`config.mk`:
```
export PLATFORM = asap7
export DESIGN_NAME = adder_result_display
export DESIGN_NICKNAME = d
export VERILOG_FILES = /design/src/rtl/adder_result_display.sv
export SDC_FILE = /design/constraint.sdc
export NUM_CORES = 1
export LEC_CHECK = 0
export ABC_AREA = 1
export BUFFER_PORTS_ARGS = -buffer_cell BUFx2_ASAP7_75t_R
export CORE_MARGIN = 0.5
export CORE_UTILIZATION = 45
export CORNER = WC
export DETAILED_ROUTE_END_ITERATION = 12
export PLACE_DENSITY_LB_ADDON = 0.05
export SYNTH_ARGS = -nofsm -noshare
export SYNTH_HDL_FRONTEND = slang
export SYNTH_SLANG_ARGS = --single-unit
```
`constraint.sdc`:
```
# times in ps, capacitances in fF
create_clock -name clk -period 510 [get_ports clk]
set_input_delay 76.5 -clock clk [delete_from_list [all_inputs] [get_ports clk]]
set_output_delay 76.5 -clock clk [all_outputs]
set_load 5 [all_outputs]
```
`src/rtl/adder_result_display.sv`:
```
// adder_result_display
// Captures the 5-bit ripple-carry adder result {Cout,S} on a load strobe.
// An iterative subtract-10 FSM converts it to two decimal digits.
// The digits drive a 2-digit, time-multiplexed, common-anode 7-segment display.
// A leading zero on the tens digit is blanked.
module adder_result_display #(
  parameter int REFRESH_DIV = 100000
) (
  input  logic       clk,
  input  logic       rst_n,
  input  logic       load,
  input  logic [3:0] S,
  input  logic       Cout,
  output logic       busy,
  output logic [6:0] seg,
  output logic [1:0] an
);

  // A counter width of at least one bit keeps REFRESH_DIV=1 legal.
  localparam int            CW   = (REFRESH_DIV > 1) ? $clog2(REFRESH_DIV) : 1;
  localparam logic [CW-1:0] TERM = CW'(REFRESH_DIV - 1);

  typedef enum logic {
    IDLE,
    CONV
  } state_t;

  state_t        r_state;
  state_t        w_next_state;
  logic          r_busy;
  logic [4:0]    r_remainder;
  logic [1:0]    r_tens_work;
  logic [1:0]    r_tens;
  logic [3:0]    r_ones;
  logic [CW-1:0] r_refresh;
  logic          r_digit_sel;

  logic          w_accept;
  logic          w_conv_done;
  logic [3:0]    w_digit;
  logic [6:0]    w_code;

  // A load is honoured only from IDLE, so a load on the edge that clears busy is dropped.
  assign w_accept    = (r_state == IDLE) && load;
  assign w_conv_done = (r_state == CONV) && (r_remainder < 5'd10);
  assign busy        = r_busy;

  // State register.
  // NOTE: sequential state uses non-blocking (<=) so every flop samples pre-edge values.
  always_ff @(posedge clk or negedge rst_n) begin
    if (!rst_n) r_state <= IDLE;
    else        r_state <= w_next_state;
  end

  // Next-state logic: IDLE -> CONV on load; CONV -> IDLE once the remainder is below ten.
  // NOTE: the default assignment first keeps this block free of inferred latches.
  always_comb begin
    w_next_state = r_state;
    unique case (r_state)
      IDLE: if (load)        w_next_state = CONV;
      CONV: if (w_conv_done) w_next_state = IDLE;
      default:               w_next_state = IDLE;
    endcase
  end

  // Conversion datapath: repeatedly subtract ten and count tens.
  // The result is published to the display digits on a single edge.
  always_ff @(posedge clk or negedge rst_n) begin
    if (!rst_n) begin
      r_busy      <= 1'b0;
      r_remainder <= '0;
      r_tens_work <= '0;
      r_tens      <= '0;
      r_ones      <= '0;
    end else if (w_accept) begin
      r_remainder <= {Cout, S};
      r_tens_work <= '0;
      r_busy      <= 1'b1;
    end else if (r_state == CONV) begin
      if (w_conv_done) begin
        r_ones <= r_remainder[3:0];
        r_tens <= r_tens_work;
        r_busy <= 1'b0;
      end else begin
        r_remainder <= r_remainder - 5'd10;
        r_tens_work <= r_tens_work + 2'd1;
      end
    end
  end

  // Free-running refresh counter.
  // It toggles the displayed digit at each terminal count.
  always_ff @(posedge clk or negedge rst_n) begin
    if (!rst_n) begin
      r_refresh   <= '0;
      r_digit_sel <= 1'b0;
    end else if (r_refresh == TERM) begin
      r_refresh   <= '0;
      r_digit_sel <= ~r_digit_sel;
    end else begin
      r_refresh <= r_refresh + 1'b1;
    end
  end

  // Select the active digit and produce its active-high {g..a} segment pattern.
  always_comb begin
    w_digit = r_digit_sel ? {2'b00, r_tens} : r_ones;
    unique case (w_digit)
      4'd0:    w_code = 7'b0111111;
      4'd1:    w_code = 7'b0000110;
      4'd2:    w_code = 7'b1011011;
      4'd3:    w_code = 7'b1001111;
      4'd4:    w_code = 7'b1100110;
      4'd5:    w_code = 7'b1101101;
      4'd6:    w_code = 7'b1111101;
      4'd7:    w_code = 7'b0000111;
      4'd8:    w_code = 7'b1111111;
      4'd9:    w_code = 7'b1101111;
      default: w_code = 7'b0000000;
    endcase
  end

  // Drive the active-low anodes and segments, blanking a leading zero on the tens digit.
  always_comb begin
    an  = r_digit_sel ? 2'b01 : 2'b10;
    seg = ~w_code;
    if (r_digit_sel && (r_tens == 2'd0)) seg = 7'b1111111;
  end

endmodule

```
; ---- Word level (Yosys, flattened, before mapping)
; Memory sizes are Yosys's and may differ from the RTL's.
; Index checks and enable logic that the tools add are counted.
[totals]
in_bits = 8
output_inout_bits = 10
ff_bits = 33
latch_bits = 0
rom_bits = 112
ramBits = 0
elab_cells = 44
n_memories = 1
[op_classes]
n_mux = 16
mul = 0
n_eq_ne = 2
n_bitwise = 4
shifts = 0
n_reduce_logical = 9
n_addsub = 3
n_div = 0
n_lt_le_gt_ge = 1
[mem_list]
columns = memory, words, width, read_ports, rd_ports_with_merged_regs, write_ports, line
row1 = (no name shown), 16, 7, 1, 0, 0, 108  ; unique case (w_digit)
[ops]
columns = cell, count
row1 = $add A17 B1 Y17 const B, 1
row2 = $eq A17 B17 Y1 const B, 1
row3 = $mux W17, 1
row4 = $mux W5, 3
row5 = $mux W2, 4
row6 = $mux W7, 1
row7 = $not A7 Y7, 1
row8 = $lt A5 B4 Y1 const B, 1
row9 = $mux W1, 5
row10 = $sub A5 B4 Y5 const B, 1
row11 = $mux W4, 1
row12 = $reduce_and A2 Y1, 2
row13 = $reduce_bool A2 Y1, 2
row14 = $logic_and A1 B1 Y1, 3
row15 = $not A1 Y1, 3
row16 = $reduce_and A3 Y1, 1
row17 = $add A2 B1 Y2 const B, 1
row18 = $logic_not A2 Y1, 1
row19 = $ne A2 B2 Y1 const B, 1
row20 = $pmux W1 S2, 1

; ---- Longest topological paths before layout
; Gate-level depths: netlist (run 1).
[logic_depth]
depth_word = 5
depth_mapped = 8
mapped_depth_nobuf = 7

; ---- Worst setup path before layout (run 1)
; OpenSTA, ideal clock, no wires.
[synth_timing]
path_type = register to output
from = reg r_digit_sel
to = out seg[3]
path_buffers = 1
path_stages_with_launch = 7
arrival_time_ps = 373.4
path_slack_ps = 60.1
required_time_ps = 433.5
cell_sequence = DFFASRHQNx1 -> BUFx6f -> NAND2x1 -> OAI21x1 -> NOR2x1 -> OAI21x1 -> NAND3x1
[synth_between]
elab_chain_cells = 4
elab_cells_between_ends = 5
[synth_lines]
columns = element, line
row1 = "start, declared", 36  ; logic r_digit_sel;
row2 = "start signal, assigned", 99  ; r_digit_sel <= ~r_digit_sel;
row3 = $mux W4, 107  ; w_digit = r_digit_sel ? {2'b00, r_tens} : r_ones;
row4 = $mem_v2 Z16 W7, --
row5 = $not A7 Y7, 126  ; seg = ~w_code;
row6 = $mux W7 *, 127  ; if (r_digit_sel && (r_tens == 2'd0)) seg = 7'b1111111;
row7 = "end, declared", 15  ; output logic [6:0] seg,
; Mark *: on every way between the ends. The rest lies on a longest branch, timed or not.

; ---- Worst setup path after layout (run 1)
; Ends and elaborated chain as after synthesis.

==> results_dict.tcl, run 1 <==
set metrics [dict create \
    outcome "finished clean" \
    yosysTopAreaCell "DFFASRHQNx1" \
    multi_input_area_um2 17.4 \
    yosys_warnings 1 \
    power.total_mw 0.269 \
    avgSynthCellArea_um2 0.139 \
    slowest_delay_ps 101 \
    clkSinkCount 33 \
    synth_top_area_frac 0.393 \
    ant_nets 0 \
    cts-buffers-inserted 5 \
    skew_ps 8.54 \
    diodes 0 \
    rsz0062_at_grt "yes" \
    initial_core_util 0.472 \
    wl_per_cell_um 1.26 \
    power.switching_mw 0.121 \
    pwr-share-clk 0.158 \
    port_buffers 17 \
    num_vias 1854 \
    grtUsageTotal 0.0666 \
    clkLatencyLatePin_ps 77 \
    grt_overflow 0 \
    path_max_fanout 6 \
    crit_type "reg -> out" \
    die_x_um 9.41 \
    hpwl_um 343 \
    die_y_um 9.41 \
    min_path_type "in -> reg" \
    gp_congestion 0.535 \
    grt_pass1_wl_um 746 \
    ys_types 28 \
    worstPathRequired_ps 434 \
    drt_iter0_drc 9 \
    row_count 30 \
    route.detailed.drc 0 \
    dr.pass1.iters 2 \
    path_clk_slew_ps 49 \
    intPower_mw 0.147 \
    core_area_um2 67.4 \
    synthesis.area_um2 31.8 \
    peakVddDrop_mv 1.93 \
    arrival_ps 428 \
    cts_tree "done" \
    max_slew_margin 0.320 \
    syn_inst 229 \
    pwr-share-seq 0.285 \
    routed_via_density 5.33 \
    fin_crit_ps 505 \
    wirelength_um 437 \
    final-max-slew-violation-count 0 \
    period_share 0.989 \
    die-area_um2 88.5 \
    ys_seq_area_frac 0.393 \
    endpoint_kind "primary output" \
    worst_pin_slew_ps 217 \
    regArea_um2 12.5 \
    drive_gt1_frac 0.302 \
    setup_viol 0 \
    ys_ff_latch 33 \
    final_cells 348 \
    cellLeakagePower_nw 372 \
    crit_slowest_cell "DFFASRHQNx1" \
    nets 295 \
    p_per_area_mw_per_mm2 7150 \
    whs_ps 17.9 \
    ios 18 \
    htree_levels 2 \
    grt_pass1_vias 1663 \
    sw_frac_of_total 0.451 \
    p_comb_frac 0.557 \
    place_inst 335 \
    synthTopCellsByArea "DFFASRHQNx1, NAND2x1, NOR2x1" \
    start_kind "flop" \
    areaGrowthSynthToFinish_pct 18.1 \
    cp_num_buf_inv 2 \
    cts-root-buf "BUFx2" \
    crit_chain "BUFx6f -> AND2x4 -> NOR2x2 -> OA21x2 -> NOR2x2 -> NAND3x1 -> BUFx3" \
    cts_buffer_depth 2 \
    ctsHoldBuffers 0 \
    hold_violations 0 \
    max_freq_ghz 1.98 \
    critical-path-top-delay-family "simple AND/OR/NAND/NOR gates" \
    nFillCells 410 \
    drv_cap 0 \
    grt_max_degree 34 \
    cpMostUsedCell "NOR2x2" \
]
## path summary, 6_finish.rpt
kind / start / end / slack, ps / cells past startpoint
worst max-delay path: r_digit_sel / seg[3] / 5 / 7
worst min-delay path: Cout / r_remainder[4] / 18 / 3
worst max register to register: r_refresh[5] / r_refresh[9] / 123 / 6
worst min register to register: r_tens_work[1] / r_tens[1] / 74 / 1
max in group asynchronous: rst_n / r_ones[1] / 422 / 1
min in group asynchronous: rst_n / r_refresh[9] / 31 / 1
## state kept, by name (all words and copies together) (netlist names)
register,flops
r_refresh,17
r_ones,4
busy,1
r_state,1
r_remainder,5
r_digit_sel,1
r_tens_work,2
r_tens,2
## power groups by stage
stage / clock [mW] / sequential, mW / combinational (mW)
after floorplan: 0 / 0.0770 / 0.122
after global placement: 0 / 0.0783 / 0.139
after global routing: 0.0449 / 0.0777 / 0.158
after CTS: 0.0433 / 0.0767 / 0.143
final: 0.0425 / 0.0766 / 0.150
after detailed placement: 0 / 0.0783 / 0.140
## kinds of logic after synthesis
family / Yosys count / synth area share
simple gates: 107 / 0.346
buf+inv: 40 / 0.0701
compound gates: 36 / 0.129
flops: 33 / 0.393
xor+xnor: 12 / 0.0605
other cells: 1 / 0.00137
## timing repair
item                                    in CTS  in global routing
pin swaps                                    1                  7
cloned                                       0                  0
endpoints found under the setup margin       7                  6
resized for setup                            5                 10
setup buffers                                2                  3
## tightest hold or removal path, delay by kind of cell
family                 cells  cell delay [ps]
buffers and inverters      2               35
AO/OA/AOI/OAI              1               13
## layout make-up
| type | instances | area share |
|---|---|---|
| multi-input combinational | 155 | 0.463 |
| sequential | 33 | 0.333 |
| timing repair buffer | 23 | 0.0497 |
| inverter | 36 | 0.0469 |
| tap | 60 | 0.0465 |
| tie | 33 | 0.0384 |
| clock buffer | 7 | 0.0206 |
| clock inverter | 1 | 0.00233 |
## metal layers
| metal | track usage | vias up | part of all wire | routed length [um] |
|---|---|---|---|---|
| M3 | 0.123 | 39 | 0.48 | 209 |
| M2 | 0.167 | 1017 | 0.45 | 198 |
| M4 | 0.0191 | 12 | 0.046 | 20 |
| M1 | - | 786 | - | - |
| M5 | 0.0175 | 0 | 0.021 | 9 |
| M6 | 0 | 0 | 0 | 0 |
| M7 | 0 | - | 0 | 0 |
## through the flow
step | worst slack (ps) | TNS (ps) | area [um^2] | util
global route | -13.7 | -22.8 | 37.6 | 0.558
finish | 5.46 | 0 | 37.6 | 0.558
CTS | 0.168 | 0 | 37.0 | 0.549
detailed placement | 54.1 | 0 | 35.8 | 0.531
global placement | 57.3 | 0 | 35.8 | 0.531
floorplan | 60.1 | 0 | 33.2 | -
## placed cells by master (no fill, tap or decap), drive strengths merged
| cell | count |
|---|---|
| DFFASRHQN | 33 |
| OR2 | 3 |
| OR3 | 2 |
| XOR2 | 11 |
| NAND3 | 7 |
| AND3 | 6 |
| NAND2 | 40 |
| OAI22 | 3 |
| AOI21 | 8 |
| INV | 37 |
| OAI21 | 16 |
| OA21 | 6 |
| XNOR2 | 1 |
| BUF | 30 |
| NOR3 | 4 |
| NOR2 | 36 |
| AO21 | 3 |
| TIEHI | 33 |
| AND2 | 9 |
## synthesized netlist by cell type (all sizes together)
library cell   n
OAI21         16
OAI22          3
NAND2         40
OR2            3
BUF            4
NOR3           4
INV           36
NOR2          36
AND2           9
AND3           6
AO21           3
NAND3          7
XOR2          11
OA21           6
OR3            2
XNOR2          1
TIEHI          1
DFFASRHQN     33
AOI21          8
No activity file was read; power rests on OpenSTA's default activity.
==> inputs of run 2 (changes only) <==
--- a/config.mk
+++ b/config.mk
@@ -10,6 +10,7 @@
 export CORE_MARGIN = 0.5
 export CORE_UTILIZATION = 45
 export CORNER = WC
+export CTS_BUF_LIST = BUFx16f_ASAP7_75t_R
 export DETAILED_ROUTE_END_ITERATION = 12
 export PLACE_DENSITY_LB_ADDON = 0.05
 export SYNTH_ARGS = -nofsm -noshare
==> run 2 against run 1 <==
Compared with the run above:
- hold slack better by 33 ps
- clock power up 89%
- sequential power up 1%
- flip-flop and latch count unchanged
==> results_dict.tcl, run 2 (synthesis gave the netlist of run 1 again) <==
set metrics [dict create \
    areaGrowthSynthToFinish_pct 18.8 \
    wirelength_um 432 \
    period_share 0.945 \
    drv_cap 0 \
    drt_iter0_drc 6 \
    worstPathRequired_ps 434 \
    initial_core_util 0.472 \
    layout_commonest_cell "NAND2x1" \
    nFillCells 414 \
    grt_pass1_wl_um 743 \
    diodes 0 \
    min_to "r_remainder[4]" \
    hold_depth 3 \
    endpoint_kind "primary output" \
    reg2reg_from "r_refresh[5]" \
    hpwl_um 343 \
    fin_crit_ps 482 \
    arrival_ps 406 \
    min_path_type "in -> reg" \
    cellLeakagePower_nw 381 \
    grt_overflow 0 \
    grtUsageTotal 0.0663 \
    grt_max_degree 34 \
    port_buffers 17 \
    final-max-slew-violation-count 0 \
    wl_per_cell_um 1.26 \
    r2r_slack_ps 127 \
    cts-buffers-inserted 5 \
    max_freq_ghz 2.07 \
    final_cell_area_um2 37.8 \
    layout_common_cells "NAND2x1, DFFASRHQNx1, TIEHIx1, INVx1, NOR2x1" \
    placed_cell_area_um2 35.8 \
    start_kind "flop" \
    peakVddDrop_mv 2.28 \
    die-area_um2 88.5 \
    m2_usage 0.166 \
    rr_worst_depth 7 \
    regArea_um2 12.5 \
    ios 18 \
    m4_usage 0.0191 \
    largest_reg_flops 17 \
    cts-root-buf "BUFx16f" \
    hold_violations 0 \
    hold_start "Cout" \
    grt_pass1_vias 1655 \
    drive_gt1_frac 0.271 \
    clkLatencyLatePin_ps 54 \
    path_clk_slew_ps 14 \
    place_inst 335 \
    clkSinkCount 33 \
    route.detailed.drc 0 \
    critical_path.startpoint "r_digit_sel" \
    p_per_area_mw_per_mm2 7850 \
    die_x_um 9.41 \
    max_slew_margin 0.318 \
    ant_nets 0 \
    die_y_um 9.41 \
    worst_pin_slew_ps 218 \
    nets 291 \
    crit_type "reg -> out" \
    path_max_fanout 6 \
    setup_viol 0 \
    skew_ps 2.79 \
    multi_input_area_um2 17.1 \
    rr_endpoint "r_refresh[14]" \
    row_count 30 \
    largest_registers "r_refresh: 17 flops, r_remainder: 5 flops, r_ones: 4 flops" \
    grt_busiest_layer "M2" \
    fin_tns_setup_ps 0 \
    core_area_um2 67.4 \
    cts_buffer_depth 2 \
    regMostFlops "r_refresh" \
    rsz0062_at_grt "no" \
    routed_via_density 5.39 \
    num_vias 1854 \
    dr.pass1.iters 2 \
    final_cells 344 \
    grtUsagem3 0.123 \
    outcome "finished clean" \
    gp_congestion 0.535 \
    cts_tree "done" \
    fin_util 0.561 \
    htree_levels 2 \
]
run 2: worst max-delay path, cell delays in order (launching register included):
cell         delay [ps]
DFFASRHQNx1          89
BUFx6f               41
AND2x2               39
NOR2x2               28
OA21x2               48
NOR2x2               30
NAND3x1              29
BUFx2                45
run 2: metrics by stage:
| step | hold slack (ps) | setup slack [ps] | power, mW |
|---|---|---|---|
| final | 50.4 | 27.9 | 0.297 |
| after global routing | 51.4 | 12.1 | 0.308 |
| after CTS | 49.6 | 26.6 | 0.300 |
| after detailed placement | 81.1 | 54.1 | 0.218 |
| after global placement | 80.9 | 57.3 | 0.218 |
| after floorplan | 48.3 | 60.1 | 0.199 |
run 2: worst max-delay path by stage:
| stage | endpoint | depth (start not counted) |
|---|---|---|
| 3_3_place_gp | seg[3] | 8 |
| 4_1_cts | seg[3] | 7 |
| 6_report | seg[3] | 7 |
| 5_1_grt | seg[2] | 8 |
| 3_5_place_dp | seg[3] | 6 |
| 2_1_floorplan | seg[3] | 6 |
run 2: cell type report:
cell class,count,area share
Clock inverter,3,0.00540
Multi-Input combinational cell,155,0.452
Inverter,36,0.0463
Timing Repair Buffer,19,0.0386
Clock buffer,5,0.0424
Sequential cell,33,0.331
Tie cell,33,0.0382
Tap cell,60,0.0463
run 2: power breakdown:
part | leakage [nW] | switching, mW | internal, mW | total (mW)
combinational | 270 | 0.0865 | 0.0526 | 0.139
clock | 38.2 | 0.0258 | 0.0543 | 0.0802
sequential | 72.2 | 0.0108 | 0.0665 | 0.0774
run 2: repair_timing:
| item | in CTS | in global routing |
|---|---|---|
| resized for setup | 1 | 0 |
| endpoints found under the setup margin | 3 | 0 |
| setup buffers | 1 | 0 |
| hold buffers | 0 | 0 |
run 2: per-layer routing:
layer  part of all wire  wire, um
M2                 0.46       200
M3                 0.47       205
M4                0.039        17
M5                0.019         8
M6                    0         0
M7                    0         0
